===== config.mk =====
export PLATFORM = ihp-sg13g2
export DESIGN_NAME = key_event_flat
export DESIGN_NICKNAME = d
export VERILOG_FILES = /design/src/rtl/key_pkg.sv /design/src/rtl/key_event_if.sv /design/src/rtl/key_event.sv /design/src/flat_wrapper.sv
export SDC_FILE = /design/constraint.sdc
export NUM_CORES = 1
export LEC_CHECK = 0
export BUFFER_PORTS_ARGS = -buffer_cell sg13g2_buf_4
export CAP_MARGIN = 20
export CORE_MARGIN = 20
export CORE_UTILIZATION = 28
export CTS_CLUSTER_SIZE = 4
export DETAILED_ROUTE_END_ITERATION = 8
export PLACE_DENSITY = 0.52
export SLEW_MARGIN = 10
export SYNTH_ARGS = -nofsm -noshare
export SYNTH_HDL_FRONTEND = slang
export SYNTH_SLANG_ARGS = --single-unit

===== constraint.sdc =====
create_clock -name clk -period 1.6 [get_ports clk]
set_input_delay 0.08 -clock clk [delete_from_list [all_inputs] [get_ports clk]]
set_output_delay 0.08 -clock clk [all_outputs]
set_load 0.01 [all_outputs]

===== src/rtl/key_pkg.sv =====
// Shared types and default timing for the per-button key event stage.
// Defaults are also referenced by the timer control block.
package key_pkg;

  typedef enum logic [1:0] {
    KS_LOCK,
    KS_IDLE,
    KS_PRESSED,
    KS_REPEAT
  } key_state_t;

  // 1 s long-press and 200 ms auto-repeat at a 50 MHz clk
  localparam int KEY_LONG_CYCLES   = 50_000_000;
  localparam int KEY_REPEAT_CYCLES = 10_000_000;

  // Width needed to hold the larger of the two hold thresholds
  function automatic int key_cnt_w(input int long_cycles, input int repeat_cycles);
    int max_c;
    max_c = (long_cycles > repeat_cycles) ? long_cycles : repeat_cycles;
    return $clog2(max_c + 1);
  endfunction

endpackage


===== src/rtl/key_event_if.sv =====
// Key level in, registered event pulses out; master is the key_event side.
// release/repeat are SV keywords, hence the _evt suffix on those two pulses.
interface key_event_if;

  logic key_press;
  logic press;
  logic release_evt;
  logic long_press;
  logic repeat_evt;
  logic held;

  modport master (
    input  key_press,
    output press,
    output release_evt,
    output long_press,
    output repeat_evt,
    output held
  );

  modport slave (
    output key_press,
    input  press,
    input  release_evt,
    input  long_press,
    input  repeat_evt,
    input  held
  );

endinterface


===== src/rtl/key_event.sv =====
// Turns a debounced key level into press/release/long-press/repeat pulses plus a held level.
// All outputs registered; a key already down at reset is ignored until it is let go.
module key_event
  import key_pkg::*;
#(
  parameter int LONG_CYCLES   = KEY_LONG_CYCLES,
  parameter int REPEAT_CYCLES = KEY_REPEAT_CYCLES
) (
  input  logic        clk,
  input  logic        rst_n,
  key_event_if.master kif
);

  localparam int CNT_W = key_cnt_w(LONG_CYCLES, REPEAT_CYCLES);
  localparam int REP_LAST = (REPEAT_CYCLES > 0) ? REPEAT_CYCLES - 1 : 0;
  localparam logic [CNT_W-1:0] LONG_M1 = CNT_W'(LONG_CYCLES - 1);
  localparam logic [CNT_W-1:0] REP_M1  = CNT_W'(REP_LAST);
  localparam bit REP_EN = (REPEAT_CYCLES != 0);

  if (LONG_CYCLES < 2) begin : g_long_chk
    $fatal(1, "key_event: LONG_CYCLES must be >= 2");
  end

  key_state_t       state;
  logic [CNT_W-1:0] cnt;
  logic             press_q;
  logic             release_q;
  logic             long_q;
  logic             repeat_q;
  logic             held_q;

  always_ff @(posedge clk) begin
    if (!rst_n) begin
      state     <= KS_LOCK;
      cnt       <= '0;
      press_q   <= 1'b0;
      release_q <= 1'b0;
      long_q    <= 1'b0;
      repeat_q  <= 1'b0;
      held_q    <= 1'b0;
    end else begin
      press_q   <= 1'b0;
      release_q <= 1'b0;
      long_q    <= 1'b0;
      repeat_q  <= 1'b0;
      case (state)
        KS_LOCK: begin
          if (!kif.key_press) begin
            state <= KS_IDLE;
          end
        end
        KS_IDLE: begin
          if (kif.key_press) begin
            press_q <= 1'b1;
            held_q  <= 1'b1;
            cnt     <= '0;
            state   <= KS_PRESSED;
          end
        end
        KS_PRESSED: begin
          // Release wins over a threshold hit on the same edge
          if (!kif.key_press) begin
            release_q <= 1'b1;
            held_q    <= 1'b0;
            state     <= KS_IDLE;
          end else if (cnt == LONG_M1) begin
            long_q <= 1'b1;
            cnt    <= '0;
            state  <= KS_REPEAT;
          end else begin
            cnt <= cnt + 1'b1;
          end
        end
        KS_REPEAT: begin
          if (!kif.key_press) begin
            release_q <= 1'b1;
            held_q    <= 1'b0;
            state     <= KS_IDLE;
          end else if (REP_EN && cnt == REP_M1) begin
            repeat_q <= 1'b1;
            cnt      <= '0;
          end else if (REP_EN) begin
            cnt <= cnt + 1'b1;
          end
        end
        default: begin
          state  <= KS_LOCK;
          held_q <= 1'b0;
        end
      endcase
    end
  end

  assign kif.press       = press_q;
  assign kif.release_evt = release_q;
  assign kif.long_press  = long_q;
  assign kif.repeat_evt  = repeat_q;
  assign kif.held        = held_q;

endmodule


===== src/flat_wrapper.sv =====
// flat-port wrapper written by rule: the top's interface ports become plain ports
module key_event_flat import key_pkg::*;
#(
  parameter int LONG_CYCLES   = KEY_LONG_CYCLES,
  parameter int REPEAT_CYCLES = KEY_REPEAT_CYCLES
)
  (clk, rst_n, kif_key_press, kif_press, kif_release_evt, kif_long_press, kif_repeat_evt, kif_held);
  key_event_if kif_i ();
  input  logic clk;
  input  logic rst_n;
  input wire logic [$bits(kif_i.key_press)-1:0] kif_key_press;
  output wire logic [$bits(kif_i.press)-1:0] kif_press;
  output wire logic [$bits(kif_i.release_evt)-1:0] kif_release_evt;
  output wire logic [$bits(kif_i.long_press)-1:0] kif_long_press;
  output wire logic [$bits(kif_i.repeat_evt)-1:0] kif_repeat_evt;
  output wire logic [$bits(kif_i.held)-1:0] kif_held;
  assign kif_i.key_press = kif_key_press;
  assign kif_press = kif_i.press;
  assign kif_release_evt = kif_i.release_evt;
  assign kif_long_press = kif_i.long_press;
  assign kif_repeat_evt = kif_i.repeat_evt;
  assign kif_held = kif_i.held;
  key_event #(.LONG_CYCLES(LONG_CYCLES), .REPEAT_CYCLES(REPEAT_CYCLES)) u_core (.clk(clk), .rst_n(rst_n), .kif(kif_i));
endmodule

==> impl_metrics.sql, run 1 <==
INSERT INTO impl_metrics (metric_group, metric, value, unit) VALUES
('clock_network', 'cts-root-to-sink-buffers', '2', ''),
('global_route', 'first_pass_grt_wire_length', '8480', 'um'),
('synth', 'synthesis.instances', '195', ''),
('global_route', 'grt.total_usage', '0.0368', ''),
('power', 'comb_power_share', '0.028', ''),
('finish', 'area_taken_by_flip_flops_and_latches', '1620', 'um2'),
('power', 'power.switching', '0.242', 'mW'),
('sta', 'setup_viol', '0', ''),
('sta', 'clock-skew-final', '0.00333', 'ns'),
('route', 'dr.pass1.iters', '4', ''),
('global_route', 'grt_overflow', '0', ''),
('setup_path', 'path_delay_family', 'simple AND/OR/NAND/NOR gates', ''),
('floorplanning', 'initial_core_util', '0.294', ''),
('global_route', 'grt_pass1_vias', '1469', ''),
('route', 'dr_total_vias', '1457', ''),
('synth', 'ys_ff_latch', '33', ''),
('setup_path', 'timing.critical_path.fanout_max', '5', ''),
('floorplanning', 'die_y', '147', 'um'),
('route', 'drtAntennaViolNets', '0', ''),
('sta', 'final_hold_viol_count', '0', ''),
('clock_network', 'cts-buffers-inserted', '9', ''),
('power', 'cellPowerDensity', '425', 'nW/um2'),
('synth', 'ys.warnings.count', '1', ''),
('clock_network', 'cts-root-buf', 'sg13g2_buf_4', ''),
('setup_path', 'list_of_cells_traversed_by_the_critical_path', 'nand4_1, nor4_1, nand2_1, a221oi_1, a21o_1', ''),
('global_route', 'grt_max_degree', '9', ''),
('clock_network', 'insertion_delay', '0.23', 'ns'),
('finish', 'finalNetCount', '255', ''),
('flow_run', 'maxCapViolations', '0', ''),
('floorplanning', 'dieWidth', '147', 'um'),
('route', 'drc_errors', '0', ''),
('sta', 'max-slew-margin-rel', '0.836', ''),
('clock_network', 'postCtsSetupBuffers', '0', ''),
('sta', 'final.setup.tns', '0', 'ns'),
('sta', 'whs', '0.0538', 'ns'),
('setup_path', 'critical_path.max_stage_delay', '0.41', 'ns'),
('finish', 'finish.cell_count_without_fillers', '257', ''),
('sta', 'fanout_violations', '0', ''),
('setup_path', 'timing.critical_path.arrival', '1.56', 'ns'),
('finish', 'multi_input_area', '1510', 'um2'),
('setup_path', 'timing.critical_path.slowest_stage_cell', 'sg13g2_nor4_1', ''),
('sta', 'peak_freq', '693', 'MHz'),
('finish', 'fillCellCount', '726', ''),
('floorplanning', 'core', '10900', 'um2'),
('sta', 'final.period_utilization', '0.902', ''),
('clock_network', 'cts-hold-fix-buffers', '0', ''),
('setup_path', 'critical_path_buf_inv_count', '0', ''),
('sta', 'period_minus_slack', '1.44', 'ns'),
('placement', 'numPortBuffers', '7', ''),
('synth', 'seq_area_frac_synth', '0.505', ''),
('finish', 'synth_to_layout_area_growth', '17.2', '%'),
('placement', 'dp_hpwl', '4100', 'um'),
('floorplanning', 'die-area', '21600', 'um2'),
('power', 'p_int', '1.35', 'mW'),
('power', 'cellLeakagePower', '452', 'nW'),
('sta', 'timing.final.max_slew_violations', '0', ''),
('sta', 'rsz0062_at_grt', 'no', ''),
('status', 'status', 'finished, final reports clean', ''),
('hold_path', 'hp-class', 'primary input to register', ''),
('global_route', 'antenna_found_initial', '0', ''),
('synth', 'syn_avg_cell_area', '16.4', 'um2'),
('floorplanning', 'tap_cells', '0', ''),
('synth', 'synthesis.area', '3200', 'um2'),
('floorplanning', 'fp-row-count', '27', ''),
('clock_network', 'post_cts_resize_count', '0', ''),
('route', 'avgViaCountPerCell', '5.67', ''),
('clock_network', 'tritoncts', 'built', ''),
('floorplanning', 'boundaryPins', '8', ''),
('power', 'worst_ir_drop_vdd', '2260', 'uV'),
('clock_network', 'tritoncts_num_sinks', '33', ''),
('finish', 'most-common-layout-cells', 'sg13g2_dfrbpq_1, sg13g2_tiehi, sg13g2_nor2_1, sg13g2_nand2_1, sg13g2_buf_4', '');
## power groups by stage
stage | registers [mW] | logic (mW) | clock network [mW]
final | 1.12 | 0.0443 | 0.426
after global routing | 1.12 | 0.0518 | 0.478
after CTS | 1.12 | 0.0445 | 0.446
after detailed placement | 1.14 | 0.0443 | 0
after global placement | 1.14 | 0.0448 | 0
after floorplan | 1.14 | 0.0266 | 0
## flip-flops by register name, summed over array words and instances, names as in the netlist
| register | flops |
|---|---|
| u_core.kif.long_press | 1 |
| u_core.cnt | 26 |
| u_core.kif.release_evt | 1 |
| u_core.state | 2 |
| u_core.kif.press | 1 |
| u_core.kif.repeat_evt | 1 |
| u_core.kif.held | 1 |
## cell usage after synthesis, drive strengths merged
library cell  count  share of area
dfrbpq           33           0.51
nor2             28          0.064
nand2            16          0.036
nand3            13          0.037
xor2             13          0.059
o21ai            10          0.028
nor3              9          0.028
a21oi             8          0.023
inv               8          0.014
nand4             8          0.027
nand2b            6          0.017
nor4              6          0.027
xnor2             6          0.027
nor2b             5          0.014
and2              4          0.011
and4              3          0.014
buf               3         0.0074
or4               3          0.014
a21o              2         0.0079
a221oi            2         0.0091
a22oi             2         0.0068
and3              2         0.0079
or2               2         0.0057
nand3b            1         0.0040
or3               1         0.0040
tiehi             1         0.0023
## area by class of cell
class / instances / area share
Multi-Input combinational cell: 150 / 0.402
Sequential cell: 33 / 0.431
Clock inverter: 7 / 0.0102
Clock buffer: 9 / 0.0348
Timing Repair Buffer: 17 / 0.0464
Inverter: 8 / 0.0116
Tie cell: 33 / 0.0639
## metal layers
metal,wire [um],part of all wire,track usage
Metal2,2780,0.52,0.0907
Metal3,2470,0.46,0.0600
Metal4,109,0.020,0
Metal5,0,0,0
## logic make-up after synthesis
kind of cell | Yosys count | share of synthesized area
flip-flops | 33 | 0.505
XOR/XNOR | 19 | 0.0862
AO/OA/AOI/OAI | 24 | 0.0749
buffers and inverters | 11 | 0.0210
AND/OR/NAND/NOR | 107 | 0.310
other | 1 | 0.00227
## through the flow
stage	power [mW]	cell area [um2]	utilization	worst slack, ns
2_1_floorplan	1.16	3430	-	0.432
3_3_place_gp	1.18	3580	0.329	0.173
3_5_place_dp	1.18	3580	0.329	0.193
4_1_cts	1.61	3750	0.345	0.183
5_1_grt	1.65	3750	0.345	0.0707
6_report	1.59	3750	0.345	0.156
## final timing paths
path / startpoint / cells after the start / endpoint
worst max-delay path: u_core.cnt[8] / 5 / u_core.cnt[15]
worst min-delay path: kif_key_press / 3 / u_core.kif.press
worst max register to register: u_core.cnt[8] / 5 / u_core.cnt[15]
worst min register to register: u_core.cnt[5] / 2 / u_core.cnt[5]
## worst min-delay path, delay by kind of cell
family                 cells  cell delay, ns
AND/OR/NAND/NOR            2            0.10
buffers and inverters      1            0.07
Note: power is estimated with default switching activity, not from simulation.
==> run 2, diff against run 1 <==
--- a/config.mk
+++ b/config.mk
@@ -11,7 +11,7 @@
 export CORE_UTILIZATION = 28
 export CTS_CLUSTER_SIZE = 4
 export DETAILED_ROUTE_END_ITERATION = 8
-export PLACE_DENSITY = 0.52
+export PLACE_DENSITY_LB_ADDON = 0.12
 export SLEW_MARGIN = 10
 export SYNTH_ARGS = -nofsm -noshare
 export SYNTH_HDL_FRONTEND = slang
==> run 2 against run 1 <==
Compared with the run above:
- clock power grew 2%
- fmax rose by 2.6%
- total power rose by 0.65%
- clock skew rose by 0.0022 ns
- final cell count increased by 3.1%
- highest routed layer unchanged
- count of clock-buffer cells in the layout unchanged
- critical path type unchanged
- utilization grew 0.55 points
- via count grew 0.21%
- setup slack better by 0.037 ns
- design area increased by 1.6%
- sequential power barely moved
==> impl_metrics.sql, run 2 (same netlist as run 1, synthesis figures left out) <==
INSERT INTO impl_metrics (metric_group, metric, value, unit) VALUES
('status', 'status', 'finished, final reports clean', ''),
('setup_path', 'cp-startpoint', 'u_core.cnt[13]', ''),
('route', 'routed-wl-metal4', '38', 'um'),
('setup_path', 'timing.reg2reg.worst_path_depth', '6', ''),
('route', 'drc_errors', '0', ''),
('placement', 'place.gp.congestion', '0.453', ''),
('setup_path', 'worstReg2RegEnd', 'u_core.cnt[7]', ''),
('setup_path', 'reg2reg_from', 'u_core.cnt[13]', ''),
('global_route', 'grt_pass1_vias', '1602', ''),
('setup_path', 'timing.critical_path.arrival', '1.52', 'ns'),
('finish', 'largest-register', 'u_core.cnt', ''),
('floorplanning', 'die_y', '147', 'um'),
('setup_path', 'timing.critical_path.fanout_max', '5', ''),
('finish', 'fillCellCount', '739', ''),
('finish', 'top_regs', 'u_core.cnt (26), u_core.state (2)', ''),
('sta', 'final_hold_viol_count', '0', ''),
('clock_network', 'cts-root-to-sink-buffers', '2', ''),
('hold_path', 'hp-class', 'primary input to register', ''),
('power', 'p_int', '1.35', 'mW'),
('sta', 'peak_freq', '711', 'MHz'),
('sta', 'setup_viol', '0', ''),
('sta', 'fanout_violations', '0', ''),
('clock_network', 'insertion_delay', '0.23', 'ns'),
('clock_network', 'cts-hold-fix-buffers', '0', ''),
('power', 'swShare', '0.156', ''),
('sta', 'layout_setup_ws', '0.193', 'ns'),
('clock_network', 'cts-root-buf', 'sg13g2_buf_4', ''),
('route', 'wirelength_metal2', '3010', 'um'),
('route', 'drtAntennaViolNets', '0', ''),
('sta', 'rsz0062_at_grt', 'no', ''),
('global_route', 'grt_max_degree', '9', ''),
('floorplanning', 'boundaryPins', '8', ''),
('route', 'drt_iter0_drcs', '58', ''),
('clock_network', 'tritoncts_num_sinks', '33', ''),
('route', 'wl', '5690', 'um'),
('floorplanning', 'core', '10900', 'um2'),
('setup_path', 'r2r_slack', '0.19', 'ns'),
('sta', 'timing_worst_slew_pin_value', '0.399', 'ns'),
('placement', 'placedCellCount', '249', ''),
('power', 'report.power.total', '1.60', 'mW'),
('finish', 'finalNetCount', '263', ''),
('route', 'metal3RoutedLength', '2640', 'um'),
('placement', 'numPortBuffers', '7', ''),
('sta', 'clock-skew-final', '0.00549', 'ns'),
('power', 'comb_power_share', '0.030', ''),
('route', 'dr_total_vias', '1460', ''),
('floorplanning', 'tap_cells', '0', ''),
('power', 'cellPowerDensity', '421', 'nW/um2'),
('power', 'seq_power_share', '0.699', ''),
('power', 'power.share.clock', '0.271', ''),
('setup_path', 'critPathCapture', 'u_core.cnt[7]', ''),
('clock_network', 'clk_transition_reported_paths', '0.04', 'ns'),
('power', 'cellLeakagePower', '445', 'nW'),
('global_route', 'grt_overflow', '0', ''),
('finish', 'synth_to_layout_area_growth', '19.1', '%'),
('sta', 'final.period_utilization', '0.879', ''),
('clock_network', 'cts-buffers-inserted', '9', ''),
('finish', 'most-common-layout-cells', 'sg13g2_dfrbpq_1, sg13g2_tiehi, sg13g2_nor2_1, sg13g2_buf_1', ''),
('global_route', 'antenna_found_initial', '0', ''),
('clock_network', 'htree_num_levels', '3', ''),
('sta', 'timing.final.max_slew_violations', '0', ''),
('placement', 'post-place-ws', '0.199', 'ns'),
('route', 'top_layer', 'Metal4', ''),
('setup_path', 'cp_data_required_time', '1.71', 'ns'),
('clock_network', 'postCtsSetupBuffers', '0', ''),
('placement', 'dp_hpwl', '4320', 'um'),
('power', 'worst_ir_drop_vdd', '3610', 'uV'),
('power', 'power.switching', '0.251', 'mW'),
('finish', 'largest_register_ffs', '26', ''),
('sta', 'period_minus_slack', '1.41', 'ns'),
('route', 'avgRoutedWirePerCell', '21.5', 'um'),
('finish', 'final_layout_size_suffix_gt1_frac', '0.0755', ''),
('floorplanning', 'fp-row-count', '27', ''),
('sta', 'final.setup.tns', '0', 'ns'),
('finish', 'antenna_cell_count', '0', ''),
('route', 'dr.pass1.iters', '4', ''),
('global_route', 'first_pass_grt_wire_length', '9450', 'um'),
('floorplanning', 'initial_core_util', '0.294', ''),
('clock_network', 'post_cts_resize_count', '0', ''),
('clock_network', 'tritoncts', 'built', ''),
('setup_path', 'crit_path_end_kind', 'register', ''),
('finish', 'finish.cell_count_without_fillers', '265', ''),
('route', 'avgViaCountPerCell', '5.51', ''),
('flow_run', 'maxCapViolations', '0', ''),
('global_route', 'grt.total_usage', '0.0402', ''),
('setup_path', 'critical_path.startpoint_type', 'register', ''),
('floorplanning', 'die-area', '21600', 'um2'),
('floorplanning', 'dieWidth', '147', 'um'),
('sta', 'max-slew-margin-rel', '0.841', ''),
('setup_path', 'setup.worst_path.class', 'register to register', '');
run 2: cell type report:
type                       count  area, um2  share of cell area
clock buffer                   9        131              0.0343
clock inverter                 7       38.1              0.0100
inverter                       8       43.5              0.0114
multi-input combinational    150       1510               0.396
sequential                    33       1620               0.424
tie                           33        240              0.0629
timing repair buffer          25        234              0.0614
run 2: worst min path at each step:
stage | startpoint | endpoint | slack (ns) | cells after the start
after floorplan | kif_key_press | u_core.kif.press | 0.20 | 2
after global placement | u_core.cnt[5] | u_core.cnt[5] | 0.29 | 2
after detailed placement | u_core.cnt[5] | u_core.cnt[5] | 0.29 | 2
after CTS | kif_key_press | u_core.kif.press | 0.04 | 3
after global routing | kif_key_press | u_core.kif.press | 0.05 | 3
final | kif_key_press | u_core.kif.press | 0.05 | 3
run 2: power by group through the flow:
stage	registers [mW]	logic, mW	clock network [mW]
finish	1.12	0.0481	0.435
global route	1.12	0.0556	0.498
CTS	1.12	0.0484	0.457
detailed placement	1.14	0.0483	0
global placement	1.14	0.0487	0
floorplan	1.14	0.0266	0
run 2: layer usage:
metal   GRT usage  vias up
Metal5          0        -
Metal4          0        0
Metal3     0.0669       15
Metal2     0.0978      636
Metal1          -      809
run 2: stage by stage:
stage,hold WS (ns),utilization,area (um2)
final,0.0539,0.350,3810
after global routing,0.0466,0.350,3810
after CTS,0.0445,0.350,3810
after detailed placement,0.286,0.335,3640
after global placement,0.286,0.335,3640
after floorplan,0.196,-,3430
run 2: worst max-delay path: stages, from the launching register on:
cell             delay, ns
sg13g2_dfrbpq_1       0.24
sg13g2_nand4_1        0.17
sg13g2_nor4_1         0.38
sg13g2_a22oi_1        0.15
sg13g2_o21ai_1        0.11
sg13g2_buf_1          0.16
sg13g2_nor2_1         0.07
